`config.mk`:
```
export PLATFORM = asap7
export DESIGN_NAME = washer_plant_sensor_unit
export DESIGN_NICKNAME = d
export VERILOG_FILES = /design/src/rtl/washer_plant_sensor_unit_pkg.sv /design/src/rtl/washer_event_timer.sv /design/src/rtl/washer_plant_sensor_unit.sv
export SDC_FILE = /design/constraint.sdc
export NUM_CORES = 1
export LEC_CHECK = 0
export ABC_AREA = 1
export BUFFER_PORTS_ARGS = -buffer_cell BUFx2_ASAP7_75t_R
export CAP_MARGIN = 20
export CORE_MARGIN = 1
export CORE_UTILIZATION = 30
export CORNER = WC
export DETAILED_ROUTE_END_ITERATION = 8
export SLEW_MARGIN = 30
export SYNTH_ARGS = -nofsm -noshare
export SYNTH_HDL_FRONTEND = slang
export SYNTH_SLANG_ARGS = --single-unit
```
`constraint.sdc`:
```
# times in ps, capacitances in fF
create_clock -name Clock -period 535 [get_ports Clock]
set_input_delay 160.5 -clock Clock [delete_from_list [all_inputs] [get_ports Clock]]
set_output_delay 160.5 -clock Clock [all_outputs]
set_load 10 [all_outputs]
```
`src/rtl/washer_plant_sensor_unit_pkg.sv`:
```
// Shared definitions for the washer plant sensor model: detergent dispenser states.
package washer_plant_sensor_unit_pkg;

  typedef enum logic [1:0] {
    DET_IDLE = 2'd0,
    DET_WAIT = 2'd1,
    DET_DONE = 2'd2
  } det_state_t;

endpackage

```
`src/rtl/washer_event_timer.sv`:
```
// Saturating up-counter that fires a one-cycle registered pulse on the N-th
// consecutive enabled edge and then holds until enable drops or clr is seen.
module washer_event_timer #(
  parameter int N = 32,
  parameter int W = 16
) (
  input  logic clk,
  input  logic rst,
  input  logic en,
  input  logic clr,
  output logic pulse
);

  localparam logic [W-1:0] TERMINAL = W'(N);

  logic [W-1:0] count;

  // NOTE: sequential state is updated with non-blocking assignments only, so every
  // register samples pre-edge values regardless of block ordering.
  always_ff @(posedge clk or posedge rst) begin
    if (rst) begin
      count <= '0;
      pulse <= 1'b0;
    end else if (clr || !en) begin
      count <= '0;
      pulse <= 1'b0;
    end else if (count != TERMINAL) begin
      count <= count + W'(1);
      pulse <= (count == TERMINAL - W'(1));
    end else begin
      pulse <= 1'b0;
    end
  end

endmodule

```
`src/rtl/washer_plant_sensor_unit.sv`:
```
// Plant-side model of the washing machine: water level, detergent dispenser and
// wash/spin timers driven by the controller's actuator commands.
module washer_plant_sensor_unit
  import washer_plant_sensor_unit_pkg::*;
#(
  parameter int LEVEL_W     = 8,
  parameter int FULL_LEVEL  = 16,
  parameter int FILL_RATE   = 1,
  parameter int DRAIN_RATE  = 2,
  parameter int TMR_W       = 16,
  parameter int DET_DELAY   = 4,
  parameter int WASH_CYCLES = 32,
  parameter int SPIN_CYCLES = 16
) (
  input  logic Clock,
  input  logic Reset,
  input  logic Motor_on,
  input  logic Fill_valve_on,
  input  logic Drained_valve_on,
  input  logic Door_Lock,
  input  logic Done,
  output logic Filled,
  output logic Drained,
  output logic Detergent_Added,
  output logic Cycle_Timeout,
  output logic Spin_Timeout,
  output logic Valve_Conflict
);

  localparam logic [LEVEL_W-1:0] LEVEL_MAX = '1;
  localparam logic [LEVEL_W-1:0] FILL_STEP = LEVEL_W'(FILL_RATE);
  localparam logic [LEVEL_W-1:0] DRAIN_STEP = LEVEL_W'(DRAIN_RATE);
  localparam logic [LEVEL_W-1:0] FULL = LEVEL_W'(FULL_LEVEL);
  localparam logic [TMR_W-1:0] DET_LOAD = TMR_W'(DET_DELAY);

  logic [LEVEL_W-1:0] level, level_next;
  logic               filled_rise;
  logic               valves_both;

  det_state_t         det_state, det_state_next;
  logic [TMR_W-1:0]   det_cnt, det_cnt_next;
  logic               det_pulse_next;

  assign valves_both = Fill_valve_on && Drained_valve_on;

  // NOTE: every signal driven in always_comb gets a default first, otherwise a
  // path that leaves it unassigned infers a latch.
  always_comb begin
    level_next = level;
    if (Fill_valve_on && !Drained_valve_on) begin
      level_next = (level > LEVEL_MAX - FILL_STEP) ? LEVEL_MAX : level + FILL_STEP;
    end else if (Drained_valve_on && !Fill_valve_on) begin
      level_next = (level < DRAIN_STEP) ? '0 : level - DRAIN_STEP;
    end
  end

  always_ff @(posedge Clock or posedge Reset) begin
    if (Reset) begin
      level          <= '0;
      Valve_Conflict <= 1'b0;
    end else begin
      level <= level_next;
      if (valves_both) Valve_Conflict <= 1'b1;
    end
  end

  assign Filled  = (level >= FULL);
  assign Drained = (level == '0);

  // Rise is taken on the edge that carries the level across the threshold.
  assign filled_rise = (level_next >= FULL) && !Filled;

  always_comb begin
    det_state_next = det_state;
    det_cnt_next   = det_cnt;
    det_pulse_next = 1'b0;
    if (Done) begin
      det_state_next = DET_IDLE;
      det_cnt_next   = '0;
    end else begin
      case (det_state)
        DET_IDLE: begin
          if (filled_rise && Door_Lock) begin
            det_state_next = DET_WAIT;
            det_cnt_next   = DET_LOAD;
          end
        end
        DET_WAIT: begin
          if (!Door_Lock) begin
            det_state_next = DET_IDLE;
            det_cnt_next   = '0;
          end else if (det_cnt <= TMR_W'(1)) begin
            det_state_next = DET_DONE;
            det_cnt_next   = '0;
            det_pulse_next = 1'b1;
          end else begin
            det_cnt_next = det_cnt - TMR_W'(1);
          end
        end
        DET_DONE: begin
          if (Drained) det_state_next = DET_IDLE;
        end
        default: begin
          det_state_next = DET_IDLE;
          det_cnt_next   = '0;
        end
      endcase
    end
  end

  always_ff @(posedge Clock or posedge Reset) begin
    if (Reset) begin
      det_state       <= DET_IDLE;
      det_cnt         <= '0;
      Detergent_Added <= 1'b0;
    end else begin
      det_state       <= det_state_next;
      det_cnt         <= det_cnt_next;
      Detergent_Added <= det_pulse_next;
    end
  end

  washer_event_timer #(
    .N (WASH_CYCLES),
    .W (TMR_W)
  ) u_wash_timer (
    .clk   (Clock),
    .rst   (Reset),
    .en    (Motor_on && !Drained_valve_on && Door_Lock),
    .clr   (Done),
    .pulse (Cycle_Timeout)
  );

  washer_event_timer #(
    .N (SPIN_CYCLES),
    .W (TMR_W)
  ) u_spin_timer (
    .clk   (Clock),
    .rst   (Reset),
    .en    (Motor_on && Drained_valve_on && Door_Lock),
    .clr   (Done),
    .pulse (Spin_Timeout)
  );

endmodule

```
==> Word level (Yosys, flattened, before mapping) <==
Cells that the tools add are included.
W data, S select, Z words.
{ "op_classes": {"mux": 27, "order_cmp": 5, "n_eq_ne": 10, "addsub": 5, "reduce_logical": 22} }
{ "ops": {"columns": ["operator", "n"], "rows": [
  ["$mux W16", 8],
  ["$pmux W16 S3", 1],
  ["$add A16 B1 Y16 const B", 2],
  ["$mux W8", 4],
  ["$eq A16 B4 Y1 const B", 1],
  ["$eq A16 B5 Y1 const B", 1],
  ["$ge A8 B5 Y1 const B", 2],
  ["$le A16 B1 Y1 const B", 1],
  ["$ne A16 B5 Y1 const B", 1],
  ["$ne A16 B6 Y1 const B", 1],
  ["$sub A16 B1 Y16 const B", 1],
  ["$mux W2", 5],
  ["$logic_and A1 B1 Y1", 9],
  ["$add A8 B1 Y8 const B", 1],
  ["$gt A8 B8 Y1 const B", 1],
  ["$logic_not A8 Y1", 1],
  ["$lt A8 B2 Y1 const B", 1],
  ["$mux W1", 8],
  ["$sub A8 B2 Y8 const B", 1],
  ["$ne A3 B3 Y1 const B", 2],
  ["$pmux W2 S3", 1],
  ["$logic_not A1 Y1", 5],
  ["$ne A4 B4 Y1 const B", 1],
  ["$reduce_bool A2 Y1", 2],
  ["other kinds (7)", 8]
]} }
{ "totals": {"ff_bits": 62, "output_inout_bits": 6, "in_bits": 7} }

==> Longest topological paths before layout <==
Gate-level depths: netlist of the first run.
{ "depth": {"word_depth": 10, "mapped_depth": 12, "ltp_nobuf": 11} }

==> Hierarchy <==
Synthesis of the first run repeated with hierarchy kept, for this count alone.
{ "unflattened": {"hier_cells": 494, "area_unflattened_um2": 65.435} }
{ "modules_own_cells": {"columns": ["module", "seq_area_each_um2", "area_per_inst_um2", "n_inst", "cells_per_inst"], "rows": [
  ["washer_plant_sensor_unit", 10.614, 32.105, 1, 237],
  ["washer_event_timer at u_spin_timer", 6.444, 16.854, 1, 128],
  ["washer_event_timer at u_wash_timer", 6.444, 16.475, 1, 129]
]} }

==> Least setup slack after synthesis of the first run <==
OpenSTA, ideal clock, no wires.
{ "synth_path": {"path_type": "input -> register", "startpoint": "input port Fill_valve_on", "endpoint": "register det_cnt[4]", "required_ps": 495.0, "arrival_ps": 463.6, "cell_stages": 10, "setup_slack_ps": 31.4, "setup_ps": 40.0, "cell_sequence": "INVx2 NOR2x2 INVx1 AOI21x1 NOR2x1 NAND3x1 OAI21x1 OAI21x1 BUFx6f OAI21x1"} }
{ "synth_between": {"elab_chain_len": 9} }
{ "synth_lines": {"columns": ["element", "line_no", "rtl"], "rows": [
  ["from (decl)", "washer_plant_sensor_unit.sv:18", "input logic Fill_valve_on,"],
  ["$logic_not A1 Y1", "washer_plant_sensor_unit.sv:52", "end else if (Drained_valve_on && !Fill_valve_on) begin"],
  ["$logic_and A1 B1 Y1", "washer_plant_sensor_unit.sv:52", null],
  ["$mux W8", "washer_plant_sensor_unit.sv:52", null],
  ["$mux W8 (*)", "washer_plant_sensor_unit.sv:50", "if (Fill_valve_on && !Drained_valve_on) begin"],
  ["$ge A8 B5 Y1 (*)", "washer_plant_sensor_unit.sv:71", "assign filled_rise = (level_next >= FULL) && !Filled;"],
  ["$logic_and A1 B1 Y1 (*)", "washer_plant_sensor_unit.sv:71", null],
  ["$logic_and A1 B1 Y1 (*)", "washer_plant_sensor_unit.sv:83", "if (filled_rise && Door_Lock) begin"],
  ["$ne A3 B3 Y1 (no line) (*)", null, null],
  ["$reduce_and A2 Y1 (no line) (*)", null, null],
  ["to (signal assigned)", "washer_plant_sensor_unit.sv:118", "det_cnt <= det_cnt_next;"],
  ["to (decl)", "washer_plant_sensor_unit.sv:41", "logic [TMR_W-1:0] det_cnt, det_cnt_next;"]
]} }
Every way passes the cells marked *; elsewhere a longest branch is shown, timed or not.
A chain may end at the register's enable or synchronous reset.

==> Final worst setup path of the first run <==
{ "layout_path": {"startpoint": "register level[4]", "endpoint": "output port Drained"} }
{ "layout_between": {"elab_chain_len": 1} }
{ "layout_lines": {"columns": ["element", "line_no", "rtl"], "rows": [
  ["from (decl)", "washer_plant_sensor_unit.sv:36", "logic [LEVEL_W-1:0] level, level_next;"],
  ["from (signal assigned)", "washer_plant_sensor_unit.sv:62", "level <= level_next;"],
  ["$logic_not A8 Y1", "washer_plant_sensor_unit.sv:68", "assign Drained = (level == '0);"],
  ["to (decl)", "washer_plant_sensor_unit.sv:23", "output logic Drained,"]
]} }
No other way between the ends.

==> results of run 1 <==
-- final timing paths --
check / from / slack [ps] / end / depth (start not counted)
min in group asynchronous: Reset / 98 / level[0] / 2
max in group asynchronous: Reset / 290 / u_spin_timer.count[2] / 3
worst max register to register: level[1] / 31 / det_cnt[12] / 10
worst min-delay path: det_cnt[15] / 88 / det_cnt[15] / 1
worst max-delay path: level[4] / 14 / Drained / 4
worst min register to register: det_cnt[15] / 88 / det_cnt[15] / 1
-- cells in the final DEF (no fill, tap or decap), types with 7 or more instances in the layout --
master	netlist	layout
AND2x2	24	24
AO21x1	20	20
AND3x1	29	28
AOI21x1	15	15
AND4x1	7	7
NAND2x1	24	24
DFFASRHQNx1	62	62
BUFx2	3	34
OAI21x1	39	39
OA21x2	21	21
BUFx4	0	9
NOR2x1	38	38
TIEHIx1	1	62
INVx1	60	59
-- registers in the layout, indices dropped and copies added (netlist names) --
name and flops:
det_cnt 16, u_spin_timer.count 16, u_wash_timer.count 16, level 8
det_state 2, Detergent_Added 1, Valve_Conflict 1, u_spin_timer.pulse 1
u_wash_timer.pulse 1
-- synthesized netlist by cell type, types with 3 or more instances --
cell type / instances
INVx1: 60
NAND3x1: 6
AO21x1: 20
OA21x2: 21
AND2x2: 24
BUFx2: 3
NOR2x1: 38
XOR2x2: 5
NOR3x1: 5
AND5x1: 6
OAI21x1: 39
AND3x1: 29
AND4x1: 7
NOR2x2: 6
NAND2x1: 24
NAND2x2: 6
OR3x1: 3
INVx2: 3
BUFx6f: 5
DFFASRHQNx1: 62
AOI21x1: 15
-- metal layers --
metal / wire (um) / vias to the layer above / share of wire (%)
M7: 0 / - / 0
M6: 0 / 0 / 0
M5: 18 / 0 / 1.9
M4: 53 / 16 / 5.6
M3: 481 / 123 / 51
M2: 388 / 2184 / 41
M1: - / 1468 / -
-- cells by family after synthesis --
family	share of synthesized area (%)
simple gates	28.9
compound gates	19.4
buf+inv	8.09
flops	42.1
xor+xnor	1.44
other cells	0.0783
-- area by class of cell --
type	count	share of cell area, %
Timing Repair Buffer	39	4.83
Sequential cell	62	36.2
Tie cell	62	4.18
Clock buffer	13	2.42
Tap cell	100	4.49
Multi-Input combinational cell	266	42.8
Inverter	65	4.62
Clock inverter	3	0.449
-- what timing repair did --
action,CTS,global route
hold buffers,0,0
setup endpoints to repair,2,2
setup buffers,7,0
gates resized for setup,4,2
-- critical path: cells and delay by family, from the launching register on --
kind	cells	cell delay [ps]
flops	1	114
simple gates	3	114
buf+inv	1	36
-- through the flow --
step           instances  setup slack [ps]  power [uW]  hold WS (ps)
3_5_place_dp         587              5.24         305          88.2
6_report             610              14.0         395          87.6
4_1_cts              610              2.21         398          87.9
2_1_floorplan        466              31.4         293          83.4
3_3_place_gp         587              9.55         303          87.4
5_1_grt              610             -4.75         413          88.6
-- where the power goes --
part,internal [uW],switching [uW]
registers,90.1,18.1
logic,84.1,115
clock network,44.7,42.2
total,219,176
==> results.toml, run 1 <==
[critical_path]
crit_path_cell_trace = "NAND2x2, NOR2x2, AND3x2, BUFx6f"
crit_path_start_kind = "flop"
worst_path_max_stage_delay_ps = 114
critical_path_peak_fanout = 5
cp_data_arrival_time_ps = 361
crit_path_top_delay_cell = "DFFASRHQNx1"
critPathKind = "flop to output pin"
crit_path_end_kind = "output pin"
worst_ep_required_time_ps = 375

[drt]
routed-via-count = 3791
final_antenna_net_count = 0
post_drt_wl_per_cell_um = 1.54
wirelength_um = 940
vias_per_cell = 6.21
first_pass_iters = 3
drt_drc_violations_left = 0
detailedRoute.firstIterationViolations = 136

[floorplanning]
placement_rows = 50
ioPinCount = 13
floorplan.die.width_um = 15.6
start_util_pct = 30.4
die_h_um = 15.6
die-area_um2 = 245
floorplan.core_area_um2 = 184

[clock_network]
clk_latency_ps = 93
cell_at_the_root_of_the_clock_tree = "BUFx4"
cts_tree = "done"
cts.sink_count = 62
clkSlewWorstSetupHoldPaths_ps = 35
level_count_of_the_clock_h_tree = 3
clock_path_buffers = 2
tritoncts.num_buffers = 9

[placed_design]
gp_congestion = 0.562
port-buffer-count = 12
placed_cell_area_um2 = 62.5
place_hpwl_um = 693

[sta]
setup_viol = 0
timing.final.crit_share_pct = 97.4
final_hold_vio_count = 0
maxSlewViolCount = 0
rsz_0062_raised_after_global_routing = "yes"
clock-skew-final_ps = 6.25
max_slew.worst_pin.slew_ps = 169
timing.final.crit_period_ps = 521
setup-tns-final_ps = 0
slew-limit-headroom_pct = 47.1
maxClockFrequency_ghz = 1.92

[grt]
pin_count_of_the_biggest_net_entering_global_routing = 36
groute.layer.m4.usage_pct = 1.80
grt_pass1_vias = 3528
wire_length_of_the_first_global_routing_pass_um = 1600
grt_most_used_layer = "M2"
use_m2_pct = 11.1
global_route.usage.total_pct = 4.95
grtUsagem3_pct = 9.86
overflow = 0

[logic_synthesis]
synth.distinct_cells = 34
synth_top_cell_area_share_pct = 42.1
post_synth_instance_area_um2 = 55.9
synth-seq-area-share_pct = 42.1
syn_area_per_cell_um2 = 0.138
ys.warnings.count = 1
post_synthesis_sequential_element_count = 62
synth_flop_cell = "DFFASRHQNx1"
area_contributors_post_synth = "DFFASRHQNx1 (42%), OAI21x1 (8.1%), NOR2x1 (5.9%)"
postSynth.asyncResetShare_pct = 100
synth_largest_area_cell = "DFFASRHQNx1"
postSynthCellCount = 405

[job]
cap_viol_max_count = 0

[power_and_ir_drop]
ir_worst_vdd_uv = 1860
leakage_dissipation_uw = 0.666
power_per_cell_area_nw_per_um2 = 6080

[finish]
stdcell_area_um2 = 65.0
layout.filler_cells = 872
nNetsFinal = 512
multi_input_comb_area_um2 = 27.8
n_antenna_cell = 0
seqCellArea_um2 = 23.5
layout_cell_share_with_drive_strength_beyond_1_pct = 25.7
postLayoutCoreUtil_pct = 35.4
area_growth_pct = 16.3

[status]
status = "finished clean"

[worst_hold_path]
min-delay-path-class = "flop to flop"
Note: power is estimated with default switching activity, not from simulation.
==> inputs of run 2 (changes only) <==
--- a/config.mk
+++ b/config.mk
@@ -8,10 +8,12 @@
 export ABC_AREA = 1
 export BUFFER_PORTS_ARGS = -buffer_cell BUFx2_ASAP7_75t_R
 export CAP_MARGIN = 20
+export CORE_ASPECT_RATIO = 1.2
 export CORE_MARGIN = 1
 export CORE_UTILIZATION = 30
 export CORNER = WC
 export DETAILED_ROUTE_END_ITERATION = 8
+export SETUP_SLACK_MARGIN = 20.0
 export SLEW_MARGIN = 30
 export SYNTH_ARGS = -nofsm -noshare
 export SYNTH_HDL_FRONTEND = slang
==> run 2 against run 1 <==
Hold slack worse by 0.67 ps. Non-clock buffer count is 5 higher. Final cell count is 2.3% higher. Power is 2.6% higher. Sequential share of layout area is 0.56 points lower. Clock skew is 1.4 ps higher. Via count is 1.0% lower. Fmax is 1.2% higher. Die area hardly changed. Critical endpoint unchanged. Routed wire length is 0.96% lower. First-iteration DRC count is 19% lower. Core utilization is 0.41 points higher.
==> results.toml, run 2 (synthesis gave the netlist of run 1 again) <==
[status]
status = "finished clean"

[finish]
mostFrequentLayoutCells = "DFFASRHQNx1 (62), TIEHIx1 (62), INVx1 (59)"
area_growth_pct = 18.1
reg.largest.list = "det_cnt: 16 flops, u_spin_timer.count: 16 flops, u_wash_timer.count: 16 flops"
layout.filler_cells = 878
layout_cell_share_with_drive_strength_beyond_1_pct = 26.7
nNetsFinal = 517
n_antenna_cell = 0

[clock_network]
clkSlewWorstSetupHoldPaths_ps = 31
tritoncts.num_buffers = 9
cell_at_the_root_of_the_clock_tree = "BUFx4"
clock_path_buffers = 2
cts.sink_count = 62
level_count_of_the_clock_h_tree = 3
clk_latency_ps = 93
cts_tree = "done"

[sta]
setup_viol = 0
maxClockFrequency_ghz = 1.94
clock-skew-final_ps = 7.62
setup-tns-final_ps = 0
setup_slack_ps = 20.1
timing.final.crit_share_pct = 96.2
slew-limit-headroom_pct = 39.7
maxSlewViolCount = 0
timing.final.crit_period_ps = 515
max_slew.worst_pin.slew_ps = 193
rsz_0062_raised_after_global_routing = "yes"
final_hold_vio_count = 0

[floorplanning]
ioPinCount = 13
die-area_um2 = 245
placement_rows = 55
start_util_pct = 30.3
floorplan.core_area_um2 = 184
floorplan.die.width_um = 14.5
die_h_um = 16.9

[power_and_ir_drop]
ir_worst_vdd_uv = 1730
seq_power_share_pct = 26.3
power_per_cell_area_nw_per_um2 = 6140
power_frac_clock_pct = 22.0
pwr-share-comb_pct = 51.7
p_sw_uw = 175
p_sw_share_pct = 43.3
leakage_dissipation_uw = 0.682
internal_power_uw = 229

[grt]
overflow = 0
grt_pass1_vias = 3484
global_route.usage.total_pct = 4.95
wire_length_of_the_first_global_routing_pass_um = 1580
pin_count_of_the_biggest_net_entering_global_routing = 43

[placed_design]
dp_slack_ps = 5.91
port-buffer-count = 12
place_hpwl_um = 677
gp_congestion = 0.554

[drt]
first_pass_iters = 4
detailedRoute.firstIterationViolations = 110
post_drt_wl_per_cell_um = 1.49
routed-via-count = 3752
vias_per_cell = 6.01
drt_drc_violations_left = 0
wirelength_um = 931
final_antenna_net_count = 0

[critical_path]
crit_path_end_kind = "output pin"
crit_path_start_kind = "flop"
crit_path_cell_trace = "BUFx6f, NAND2x2, NOR2x2, AND3x2, BUFx6f"
critical_path_peak_fanout = 5
worst_path_max_stage_delay_ps = 90
cp_data_arrival_time_ps = 354
worst_path_most_repeated_cell = "BUFx6f"
critPathKind = "flop to output pin"
worst_ep_required_time_ps = 375
crit_path_top_delay_cell = "DFFASRHQNx1"

[worst_hold_path]
min-delay-path-class = "flop to flop"

[job]
cap_viol_max_count = 0
==> run 2: cell types whose count changed in the layout (fill, tap and decap cells not counted), sizes merged <==
cell,before,now
INV,68,66
BUF,52,58
==> run 2: routing by layer <==
metal  up-vias  share of wire [%]  wire [um]  GRT usage [%]
M2        2138                 40        377           11.0
M3         118                 52        480           10.0
M6           0                  0          0              0
M5           0                2.6         24           1.86
M4          20                5.3         49           1.34
M1        1476                  -          -              -
M7           -                  0          0              0
==> run 2: what timing repair did <==
item | CTS | global route
resized for setup | 11 | 3
hold buffers | 0 | 0
endpoints found under the setup margin | 2 | 21
setup buffers | 6 | 7
pin swaps | 0 | 2
==> run 2: cell type report <==
| cell class | count | area [um2] | area share (%) |
|---|---|---|---|
| tie cells | 62 | 2.71 | 4.11 |
| multi-input cells | 266 | 28.0 | 42.4 |
| flip-flops and latches | 62 | 23.5 | 35.6 |
| well taps | 110 | 3.21 | 4.86 |
| inverters | 65 | 3.00 | 4.55 |
| clock inverters | 1 | 0.0875 | 0.133 |
| repair buffers | 44 | 3.69 | 5.59 |
| clock buffers | 14 | 1.81 | 2.74 |
==> run 2: path summary, 6_finish.rpt <==
check,from,endpoint,slack [ps],cells after the start
max in group asynchronous,Reset,u_spin_timer.count[7],289,3
min in group asynchronous,Reset,Detergent_Added,109,2
worst min-delay path,u_spin_timer.count[7],u_spin_timer.count[7],87,1
worst max register to register,level[1],det_state[0],40,12
worst min register to register,u_spin_timer.count[7],u_spin_timer.count[7],87,1
worst max-delay path,level[2],Drained,20,5
==> run 2: critical path, delay by kind of cell, from the launching register on <==
kind,cells,cell delay (ps)
flip-flops,1,90
AND/OR/NAND/NOR,3,95
buffers and inverters,2,76
==> run 2: through the flow <==
step	util, %	hold WS (ps)	instances	total power, uW	instance area, um2
floorplan	-	83.4	466	293	58.5
global placement	34.0	87.0	596	303	62.7
detailed placement	34.0	87.6	596	306	62.7
CTS	35.4	87.4	617	402	65.3
global route	35.8	90.4	624	423	66.0
finish	35.8	86.9	624	405	66.0
==> run 2: power by group through the flow <==
stage,Clock [uW],Combinational [uW],Sequential [uW]
6_report,89.3,209,107
5_1_grt,95.5,220,108
4_1_cts,90.8,205,107
3_5_place_dp,0,192,114
3_3_place_gp,0,190,113
2_1_floorplan,0,184,109
==> inputs of run 3 (changes only) <==
--- a/config.mk
+++ b/config.mk
@@ -13,6 +13,8 @@
 export CORE_UTILIZATION = 30
 export CORNER = WC
 export DETAILED_ROUTE_END_ITERATION = 8
+export PLACE_DENSITY_LB_ADDON = 0.2
+export REMOVE_ABC_BUFFERS = 1
 export SETUP_SLACK_MARGIN = 20.0
 export SLEW_MARGIN = 30
 export SYNTH_ARGS = -nofsm -noshare
==> run 3 against run 2 <==
Via count about the same. Non-clock buffer count increased by 5. Combinational power about the same. Worst setup slack improved by 8.2 ps. Die area unchanged. Clock power decreased by 8.8%. Design area increased by 0.13%. Final cell count increased by 0.48%. Core utilization about the same. Register-to-register slack about the same. Sequential share of layout area about the same. Sequential cell count unchanged. Critical path type unchanged. Largest power group unchanged. Highest routed layer unchanged.
==> results.toml, run 3 (synthesis gave the netlist of run 1 again) <==
[critical_path]
critical_path_peak_fanout = 5
critical_path.reg2reg.startpoint = "u_wash_timer.count[0]"
rr_worst_depth = 9
launch_point_of_the_critical_path = "level[4]"
worst_ep_required_time_ps = 375
crit_path_end_kind = "output pin"
cp_data_arrival_time_ps = 346
critPathKind = "flop to output pin"
worst_r2r_endpoint = "u_wash_timer.count[12]"
crit_path_start_kind = "flop"
reg2reg_slack_ps = 41

[clock_network]
clock_path_buffers = 2
cts_tree = "done"
clkSlewWorstSetupHoldPaths_ps = 29
cts.sink_count = 62
clk_latency_ps = 90
level_count_of_the_clock_h_tree = 3
cell_at_the_root_of_the_clock_tree = "BUFx4"
tritoncts.num_buffers = 9

[finish]
mostFrequentLayoutCells = "DFFASRHQNx1 (62), TIEHIx1 (62), INVx1 (59)"
area_growth_pct = 18.2
layout_cell_share_with_drive_strength_beyond_1_pct = 26.9
n_antenna_cell = 0
reg.largest.list = "det_cnt: 16 flops, u_spin_timer.count: 16 flops, u_wash_timer.count: 16 flops"
stdcell_area_um2 = 66.1
multi_input_comb_area_um2 = 27.9
layout.filler_cells = 916
nNetsFinal = 522
seqCellArea_um2 = 23.5

[floorplanning]
start_util_pct = 30.3
die-area_um2 = 245
floorplan.die.width_um = 14.5
ioPinCount = 13
floorplan.core_area_um2 = 184
placement_rows = 55
die_h_um = 16.9

[sta]
setup_viol = 0
maxClockFrequency_ghz = 1.97
setup-tns-final_ps = 0
rsz_0062_raised_after_global_routing = "yes"
clock-skew-final_ps = 5.50
slew-limit-headroom_pct = 43.4
maxSlewViolCount = 0
max_slew.worst_pin.slew_ps = 181
timing.final.crit_share_pct = 94.7
timing.final.crit_period_ps = 507
setup_slack_ps = 28.3
final_hold_vio_count = 0

[placed_design]
dp_slack_ps = 2.80
place_hpwl_um = 704
gp_congestion = 0.505
port-buffer-count = 12
placed_cell_area_um2 = 62.8

[power_and_ir_drop]
power_per_cell_area_nw_per_um2 = 6040
power_frac_clock_pct = 20.4
ir_worst_vdd_uv = 1880
p_sw_share_pct = 43.0
p_sw_uw = 172
pwr-share-comb_pct = 52.9
leakage_dissipation_uw = 0.683
internal_power_uw = 227
seq_power_share_pct = 26.7

[drt]
m4WireLength_um = 43
final_antenna_net_count = 0
post_drt_wl_per_cell_um = 1.53
first_pass_iters = 3
detailedRoute.firstIterationViolations = 55
drt_drc_violations_left = 0
wl_on_m2_um = 383
wirelength_um = 959
routed-via-count = 3749
vias_per_cell = 5.98
wire_length_on_m3_um = 511

[grt]
global_route.usage.total_pct = 5.09
overflow = 0
wire_length_of_the_first_global_routing_pass_um = 1620
grt_pass1_vias = 3515
pin_count_of_the_biggest_net_entering_global_routing = 38

[worst_hold_path]
min-delay-path-class = "flop to flop"
worst_hold_startpoint = "det_cnt[15]"
hold-path-cell-count = 1
hold-path-endpoint = "det_cnt[15]"

[job]
cap_viol_max_count = 0

[status]
status = "finished clean"
-- run 3: changes by cell type in the layout (fill, tap and decap cells not counted), sizes merged --
cell,delta
BUF,+4
INV,-1
-- run 3: routing by layer --
layer | up-vias | global-route usage, % | part of all wire [%]
M1 | 1484 | - | -
M2 | 2158 | 11.1 | 40
M3 | 88 | 10.6 | 53
M4 | 19 | 1.35 | 4.5
M5 | 0 | 1.87 | 2.1
M6 | 0 | 0 | 0
M7 | - | 0 | 0
-- run 3: cell type report --
type                            count  share of cell area [%]
Clock buffer                       13                    2.54
Multi-Input combinational cell    266                    42.3
Inverter                           65                    4.55
Timing Repair Buffer               49                    6.07
Sequential cell                    62                    35.6
Tap cell                          110                    4.86
Tie cell                           62                    4.11
-- run 3: per-stage QoR --
step / util (%) / instances / total power [uW] / hold WS, ps
after floorplan: - / 455 / 280 / 84.0
after detailed placement: 34.0 / 598 / 306 / 89.5
after global routing: 35.8 / 627 / 417 / 95.7
after global placement: 34.0 / 598 / 305 / 89.8
after CTS: 35.3 / 617 / 395 / 91.2
final: 35.8 / 627 / 399 / 90.7
-- run 3: what timing repair did --
action                                  4_1_cts  5_1_grt
hold buffers                                  0        0
pin swaps                                     0        4
gates cloned                                  0        0
setup buffers                                 6       10
endpoints found under the setup margin        2       19
gates resized for setup                      11        3
-- run 3: power by group through the flow --
stage	logic, uW	registers, uW	clock network [uW]
finish	211	106	81.4
global route	223	108	86.4
CTS	205	107	83.4
detailed placement	192	113	0
global placement	192	113	0
floorplan	163	117	0
-- run 3: worst max-delay path, stage by stage, from the launching register on --
cell	delay [ps]
DFFASRHQNx1	106
NAND2x2	27
NOR2x2	30
AND3x2	54
BUFx6f	37
-- run 3: worst max path at each step --
stage / slack, ps / endpoint / depth (start not counted)
5_1_grt: 13 / Drained / 4
3_3_place_gp: 5 / det_cnt[13] / 12
3_5_place_dp: 3 / det_cnt[14] / 13
2_1_floorplan: 9 / det_cnt[0] / 8
6_report: 28 / Drained / 4
4_1_cts: 13 / Drained / 4
